## config.mk

```make
export PLATFORM = ihp-sg13g2
export DESIGN_NAME = mem_bus_arbiter
export DESIGN_NICKNAME = d
export VERILOG_FILES = /design/src/rtl/mem_bus_arbiter.sv
export SDC_FILE = /design/constraint.sdc
export NUM_CORES = 1
export LEC_CHECK = 0
export BUFFER_PORTS_ARGS = -buffer_cell sg13g2_buf_2
export CAP_MARGIN = 20
export CORE_MARGIN = 20
export CORE_UTILIZATION = 45
export CTS_CLUSTER_DIAMETER = 150
export CTS_CLUSTER_SIZE = 8
export DETAILED_ROUTE_END_ITERATION = 6
export HOLD_SLACK_MARGIN = 0.15
export PLACE_DENSITY = 0.78
export RECOVER_POWER = 100
export SKIP_LAST_GASP = 1
export SYNTH_ARGS = -nofsm -noshare
export SYNTH_HDL_FRONTEND = slang
export SYNTH_SLANG_ARGS = --single-unit
```

## constraint.sdc

```tcl
create_clock -name clk -period 0.96 [get_ports clk]
set_input_delay 0.192 -clock clk [delete_from_list [all_inputs] [get_ports clk]]
set_output_delay 0.192 -clock clk [all_outputs]
set_load 0.02 [all_outputs]
```

## src/rtl/mem_bus_arbiter.sv

```systemverilog
// mem_bus_arbiter: arbitrates the pipeline's instruction-fetch (IF) and
// data-memory (DM) ports onto a single external memory bus with a req/ack
// handshake. Round-robin between the two ports, one access at a time, with
// read-data capture, per-port stall outputs and a wait-state timeout.
//
// Ports:
//   clk, reset                      clock (rising edge), async active-low reset
//   if_req/if_addr                  fetch request and address
//   if_rdata/if_done/if_stall       fetched word, completion pulse, stall
//   dm_req/dm_we/dm_addr/dm_wdata   data request, write enable, address, data
//   dm_rdata/dm_done/dm_stall       load data, completion pulse, stall
//   bus_req/bus_we/bus_addr/...     registered downstream request signals
//   bus_ack/bus_rdata               downstream completion and read data
//   bus_err                         sticky timeout flag
//
// state   | meaning
// --------+-----------------------------------------------------------
// ST_IDLE | no access in flight; arbitrate and latch the winner's request
// ST_BUSY | bus_req high; wait for bus_ack or wait-state timeout
// ST_RESP | owner's done pulse is high; requests ignored this cycle
module mem_bus_arbiter #(
    parameter int unsigned MAX_WAIT = 15
) (
    input  logic        clk,
    input  logic        reset,
    input  logic        if_req,
    input  logic [31:0] if_addr,
    output logic [31:0] if_rdata,
    output logic        if_done,
    output logic        if_stall,
    input  logic        dm_req,
    input  logic        dm_we,
    input  logic [31:0] dm_addr,
    input  logic [31:0] dm_wdata,
    output logic [31:0] dm_rdata,
    output logic        dm_done,
    output logic        dm_stall,
    output logic        bus_req,
    output logic        bus_we,
    output logic [31:0] bus_addr,
    output logic [31:0] bus_wdata,
    input  logic        bus_ack,
    input  logic [31:0] bus_rdata,
    output logic        bus_err
);

    typedef enum logic [1:0] {
        ST_IDLE = 2'd0,
        ST_BUSY = 2'd1,
        ST_RESP = 2'd2
    } state_t;

    localparam logic [7:0] WAIT_LAST = 8'(MAX_WAIT - 1);

    state_t     state;
    logic       last_grant;   // 0 = IF served last, 1 = DM served last
    logic       owner;        // 0 = IF, 1 = DM
    logic [7:0] wait_cnt;
    logic       grant_dm;

    // On a tie the port that was not served last wins.
    assign grant_dm = dm_req & (~if_req | ~last_grant);

    assign if_stall = if_req & ~if_done;
    assign dm_stall = dm_req & ~dm_done;

    always_ff @(posedge clk or negedge reset) begin
        if (!reset) begin
            state      <= ST_IDLE;
            last_grant <= 1'b1;
            owner      <= 1'b0;
            wait_cnt   <= 8'd0;
            bus_req    <= 1'b0;
            bus_we     <= 1'b0;
            bus_addr   <= 32'd0;
            bus_wdata  <= 32'd0;
            if_rdata   <= 32'd0;
            dm_rdata   <= 32'd0;
            if_done    <= 1'b0;
            dm_done    <= 1'b0;
            bus_err    <= 1'b0;
        end else begin
            if_done <= 1'b0;
            dm_done <= 1'b0;
            case (state)
                ST_IDLE: begin
                    if (if_req || dm_req) begin
                        if (grant_dm) begin
                            bus_we    <= dm_we;
                            bus_addr  <= dm_addr;
                            bus_wdata <= dm_wdata;
                        end else begin
                            bus_we    <= 1'b0;
                            bus_addr  <= if_addr;
                            bus_wdata <= 32'd0;
                        end
                        bus_req    <= 1'b1;
                        wait_cnt   <= 8'd0;
                        owner      <= grant_dm;
                        last_grant <= grant_dm;
                        state      <= ST_BUSY;
                    end
                end
                ST_BUSY: begin
                    if (bus_ack) begin
                        bus_req <= 1'b0;
                        bus_we  <= 1'b0;
                        if (!bus_we) begin
                            if (owner) dm_rdata <= bus_rdata;
                            else       if_rdata <= bus_rdata;
                        end
                        if (owner) dm_done <= 1'b1;
                        else       if_done <= 1'b1;
                        state <= ST_RESP;
                    end else if (wait_cnt == WAIT_LAST) begin
                        // Timeout: complete the access with zero data.
                        bus_req <= 1'b0;
                        bus_we  <= 1'b0;
                        bus_err <= 1'b1;
                        if (owner) begin
                            dm_rdata <= 32'd0;
                            dm_done  <= 1'b1;
                        end else begin
                            if_rdata <= 32'd0;
                            if_done  <= 1'b1;
                        end
                        state <= ST_RESP;
                    end else begin
                        wait_cnt <= wait_cnt + 8'd1;
                    end
                end
                ST_RESP: begin
                    state <= ST_IDLE;
                end
                default: begin
                    state <= ST_IDLE;
                end
            endcase
        end
    end

endmodule

```

==> results of run 1 <==
## registers in the layout (all words and copies together), names as in the netlist
name	flops
if_rdata	32
bus_err	1
bus_req	1
bus_addr	32
if_done	1
bus_we	1
owner	1
last_grant	1
wait_cnt	8
bus_wdata	32
dm_rdata	32
dm_done	1
state	2
## metrics by stage
step / instances / TNS [ns] / worst slack [ns] / area, µm² / total power, mW
floorplan: 651 / 0 / 0.000354 / 11600 / 16.6
global placement: 1001 / -5.24 / -0.0861 / 15200 / 20.6
detailed placement: 1002 / -11.73 / -0.277 / 15200 / 20.8
CTS: 1205 / -5.02 / -0.0913 / 19000 / 28.5
global route: 1219 / -23.04 / -0.193 / 19600 / 31.3
finish: 1219 / -11.17 / -0.119 / 19600 / 30.4
## routing by layer
metal   wire (µm)  part of all wire  global-route usage  up-vias
Metal5        138            0.0030                   0        -
Metal4       5010              0.11              0.0129       23
Metal3      19100              0.42               0.207      593
Metal2      21200              0.47               0.334     3658
Metal1          -                 -                   -     3373
## worst max-delay path: cells and delay by family, from the launching register on
family          cells  cell delay (ns)
compound gates      2             0.22
simple gates        2             0.34
buf+inv             2             0.22
flops               1             0.18
## placed cells by master (no fill, tap or decap), drive strengths merged
master and instances:
and2 5, nand4 4, nor4 1, nand3b 1, nand3 69, xor2 1, xnor2 2, o21ai 41
dlygate4sd3 131, a22oi 2, and3 3, nor2 73, nor2b 7, a21o 66, inv 54, a21oi 3
nand2 134, mux2 1, dfrbpq 145, nor3 1, buf 469, nand2b 4, and4 2
## repair_timing
action                                  in CTS  in global routing
gates resized for setup                     10                 89
hold buffers                               131                  0
pin swaps                                   41                 72
endpoints found under the hold margin      131                  0
endpoints found under the setup margin     111                149
setup buffers                                8                 16
## cells by family after synthesis
kind of cell / count (synthesis)
simple gates: 304
compound gates: 112
xor+xnor: 3
flops: 145
mux: 1
buf+inv: 86
## report_power, final
group | switching [mW] | total, mW | internal (mW)
combinational | 5.45 | 10.1 | 4.67
clock | 2.38 | 7.37 | 4.99
sequential | 1.13 | 12.9 | 11.7
total | 8.97 | 30.4 | 21.4
## cell type report
| class | count | area, µm² | share of cell area |
|---|---|---|---|
| multi-input cells | 420 | 3840 | 0.196 |
| clock inverters | 15 | 81.6 | 0.00416 |
| clock buffers | 49 | 1500 | 0.0766 |
| inverters | 39 | 212 | 0.0108 |
| repair buffers | 551 | 6880 | 0.350 |
| flip-flops and latches | 145 | 7110 | 0.362 |
## worst max path at each step
stage | cells past startpoint | end | start | slack (ns)
after floorplan | 6 | dm_rdata[10] | wait_cnt[4] | 0.0004
after global placement | 7 | if_rdata[13] | bus_ack | -0.09
after detailed placement | 8 | bus_wdata[26] | if_req | -0.28
after CTS | 6 | if_rdata[12] | wait_cnt[6] | -0.09
after global routing | 6 | dm_rdata[21] | wait_cnt[7] | -0.19
final | 6 | if_rdata[9] | wait_cnt[7] | -0.12
==> impl_metrics.csv, run 1 <==
group,metric,value,unit
run_status,status,"complete, but fails checks",
run_status,violations,"max-fanout violations, negative setup slack",
sta,fin_crit_sh,1.12,
logic_synthesis,ys_top_cells_by_area,"dfrbpq_1, nand2_1, a21o_1",
sta,maxSlewViolCount,0,
layout,insertedDiodeCount,0,
worst_hold_path,worst_hold_path_type,"in2reg",
floorplanning,initial_core_util,0.467,
logic_synthesis,synth.avg_cell_area,17.8,µm²
floorplanning,die_width,201,µm
sta,hold_viol,0,
logic_synthesis,ys_seq_area_frac,0.612,
global_routing,grt_pass1_wl,59600,µm
job,max_cap_viol_count,0,
logic_synthesis,yosysMostFrequentCell,"dfrbpq_1",
sta,setup_ws,-0.119,ns
worst_hold_path,holdPathEnd,"wait_cnt[6]",
sta,relSlewSlack,0.901,
routing,viasPerCell,6.27,
routing,drtPass1Iterations,5,
global_routing,grt_pass1_vias,7425,
clock_network,clockBufferDepth,3,
sta,fin_crit,1.08,ns
critical_path,cp_max_fo,8,
sta,fmax,0.927,GHz
floorplanning,ios,269,
pwr,leakagePower,564,nW
logic_synthesis,synthCells,651,
floorplanning,die_h,201,µm
pwr,powerDensity,1550,nW/µm²
routing,drt_wl_total,45400,µm
critical_path,path_cells,"nor4_2 > and4_1 > o21ai_1 > buf_8 > buf_16 > a21o_1",
critical_path,crit_type,"reg2reg",
logic_synthesis,synthTopCellsByCount,"dfrbpq_1, nand2_1, nor2_1",
floorplanning,rows,41,
global_routing,track_usage,0.135,
sta,drv_fanout,1,
placement,io_buffer_count,268,
floorplanning,dieArea,40300,µm²
critical_path,r2r_slack,-0.12,ns
global_routing,grt_overflow,0,
layout,fin_util,0.790,
worst_hold_path,worstHoldStart,"bus_ack",
layout,syn2layout_area_growth,69.1,%
logic_synthesis,synthMuxAreaShare,0.00156,
floorplanning,core_area,24800,µm²
clock_network,cts.sink_count,145,
critical_path,startpoint_type,"register",
worst_hold_path,hold_path_depth,5,
logic_synthesis,yosys_warnings,1,
logic_synthesis,syn-num-nets,785,
logic_synthesis,synth-xor-area-share,0.00375,
layout,final_layout_size_suffix_gt1_frac,0.284,
floorplanning,taps,0,
sta,fin_hold_ws,0.220,ns
layout,fillers,855,
clock_network,cts_made_buffers,49,
logic_synthesis,netlist.top_cell.by_area,"dfrbpq_1",
clock_network,insertion_delay,0.37,ns
global_routing,grt_max_degree,17,
placement,routabilityCongestion,0.629,
routing,detail_route.iter0.violations,707,
critical_path,crit_path_max_incr_delay,0.18,ns
routing,vias,7647,
critical_path,crit_slowest_cell,"dfrbpq_2",
global_routing,antenna_found_initial,0,
logic_synthesis,synth_comb_area_leader,"simple AND/OR/NAND/NOR gates",
sta,worst_pin_slew,0.249,ns
logic_synthesis,synth_compound_area_frac,0.109,
sta,rsz0062_at_grt,"true",
placement,dpl.hpwl,24400,µm
pwr,peakVddDrop,9540,µV
logic_synthesis,ys_ff_latch,145,
critical_path,critPathCaptureType,"register",
routing,drtAntennaViolNets,0,
critical_path,rr_worst_depth,6,
sta,fin_worst_skew,0.0114,ns
clock_network,clk_pin_slew,0.03,ns
critical_path,r2r_start,"wait_cnt[7]",
clock_network,htreeDepth,5,
sta,setup_viol,199,
routing,wire_per_inst,37.3,µm
logic_synthesis,ys.flop_type,"dfrbpq_1",
logic_synthesis,synth_top_area_frac,0.612,
critical_path,arrival,1.33,ns
clock_network,cts_tree,"built",
clock_network,root_buffer,"buf_8",
routing,drc,0,
logic_synthesis,yosys.area_share.simple,0.209,
critical_path,rr_endpoint,"if_rdata[9]",
critical_path,cp.required,1.21,ns
logic_synthesis,synth_cell_type_count,27,
logic_synthesis,netlist_area,11600,µm²
layout,nets,1340,
Power figures use the tool's default switching activity.
==> run 2, diff against run 1 <==
- PLACE_DENSITY: 0.78 -> 0.87
==> run 2 against run 1 <==
  * The run still ends with max-fanout violations, negative setup slack unresolved
  * Cell count grew 0.49%
  * Clock skew shrank 0.0047 ns
  * Die area is the same
  * Hold slack lost 0.056 ns
  * Clock-buffer cell count is the same
  * Flip-flop and latch count is the same
  * Global-route usage grew 0.86 points
  * Wire length grew 5.3%
  * Utilization is essentially flat
  * Critical path type unchanged
  * Final area is essentially flat
  * Register-to-register slack lost 0.06 ns
==> impl_metrics.csv, run 2 (same netlist as run 1, synthesis figures left out) <==
group,metric,value,unit
floorplanning,initial_core_util,0.467,
floorplanning,die_h,201,µm
critical_path,path_cells,"nor2_2 > buf_2 > buf_1 > nand3_1 > buf_8 > buf_16 > buf_1 > o21ai_1",
critical_path,crit_family,"buffers and inverters",
floorplanning,taps,0,
global_routing,grt_overflow,0,
floorplanning,dieArea,40300,µm²
routing,detail_route.iter0.violations,700,
job,max_cap_viol_count,0,
global_routing,grt_max_degree,17,
sta,drv_fanout,1,
layout,fin_util,0.791,
global_routing,grt_pass1_wl,62700,µm
placement,routabilityCongestion,0.637,
worst_hold_path,worst_hold_path_type,"in2reg",
sta,fmax,0.877,GHz
routing,drtPass1Iterations,4,
floorplanning,die_width,201,µm
placement,io_buffer_count,268,
floorplanning,core_area,24800,µm²
layout,nets,1346,
sta,fin_crit_sh,1.19,
critical_path,cp_max_fo,8,
layout,design_area,19600,µm²
critical_path,startpoint_type,"register",
routing,drtAntennaViolNets,0,
critical_path,arrival,1.36,ns
routing,viasPerCell,6.48,
critical_path,crit_slowest_cell,"dfrbpq_2",
layout,final_common_cell,"buf_2",
sta,maxSlewViolCount,0,
critical_path,critPathMostFrequentCell,"buf_1",
clock_network,clockBufferDepth,3,
critical_path,crit_path_max_incr_delay,0.19,ns
clock_network,cts_made_buffers,49,
routing,vias,7940,
run_status,violations,"max-fanout violations, negative setup slack",
sta,worst_pin_slew,0.271,ns
global_routing,antenna_found_initial,0,
layout,insertedDiodeCount,0,
placement,post-place-ws,-0.207,ns
placement,place_area,14900,µm²
floorplanning,ios,269,
clock_network,clk_pin_slew,0.03,ns
clock_network,cts_tree,"built",
routing,drc,0,
critical_path,crit_buf_inv,5,
routing,wire_per_inst,39.0,µm
floorplanning,rows,41,
layout,final_layout_size_suffix_gt1_frac,0.315,
sta,rsz0062_at_grt,"true",
clock_network,cts.sink_count,145,
critical_path,crit_type,"reg2reg",
sta,hold_viol,0,
clock_network,root_buffer,"buf_8",
placement,dpl.hpwl,24300,µm
global_routing,grt_pass1_vias,7556,
routing,drt_wl_total,47800,µm
sta,relSlewSlack,0.892,
sta,setup_ws,-0.180,ns
critical_path,cp.required,1.18,ns
layout,final_cell_mix,"buf_2, buf_1, dfrbpq_1",
clock_network,insertion_delay,0.37,ns
sta,fin_crit,1.14,ns
pwr,peakVddDrop,15600,µV
run_status,status,"complete, but fails checks",
global_routing,track_usage,0.143,
critical_path,critPathCaptureType,"register",
pwr,leakagePower,563,nW
sta,fin_worst_skew,0.00678,ns
sta,setup_viol,188,
layout,syn2layout_area_growth,69.2,%
pwr,powerDensity,1560,nW/µm²
clock_network,htreeDepth,5,
==> run 2: changes by cell type in the layout (fill, tap and decap cells not counted), sizes merged <==
cell / before / now
buf: 469 / 475
==> run 2: tightest hold or removal path: cells and delay by family <==
kind                   cells  cell delay, ns
and+or+nand+nor            2            0.10
AOI/OAI and AO/OA          1            0.04
buffers and inverters      2            0.15
==> run 2: cell type report <==
class / instances / area, µm²
clock buffers: 49 / 1500
clock inverters: 15 / 81.6
fillers: 851 / 5200
inverters: 39 / 212
multi-input cells: 420 / 3970
flip-flops and latches: 145 / 7120
repair buffers: 557 / 6760
==> run 2: where the power goes <==
group          internal [mW]  switching [mW]
Combinational           4.70            5.60
Sequential              11.7            1.22
Clock                   4.99            2.38
==> run 2: worst paths after layout <==
check | cells past startpoint | startpoint | end | slack, ns
setup reg to reg | 8 | state[0] | bus_wdata[12] | -0.18
max in group asynchronous | 5 | reset | wait_cnt[3] | -0.11
setup / recovery | 8 | state[0] | bus_wdata[12] | -0.18
hold reg to reg | 2 | bus_err | bus_err | 0.28
min in group asynchronous | 3 | reset | bus_wdata[11] | 0.64
hold / removal | 5 | bus_ack | wait_cnt[0] | 0.16
==> run 2: stage by stage <==
stage	TNS, ns	instances	total power, mW	hold slack (ns)
6_report	-12.94	1225	30.6	0.164
5_1_grt	-19.15	1225	31.6	0.181
4_1_cts	-4.74	1204	28.3	0.173
3_5_place_dp	-10.65	1000	20.5	0.275
3_3_place_gp	-6.59	999	20.2	0.272
2_1_floorplan	0	651	16.6	0.288
==> run 2: repair_timing <==
action                                 4_1_cts  5_1_grt
setup endpoints to repair                  142      149
gates resized for setup                     24      129
endpoints found under the hold margin      132        0
hold buffers                               131        0
pin swaps                                   40       82
setup buffers                                9       24
==> run 2: metal layers <==
| metal | vias up | wire, µm | GRT usage |
|---|---|---|---|
| Metal5 | - | 196 | 0.00193 |
| Metal4 | 31 | 6550 | 0.0326 |
| Metal3 | 718 | 19200 | 0.206 |
| Metal2 | 3802 | 21900 | 0.352 |
| Metal1 | 3389 | - | - |
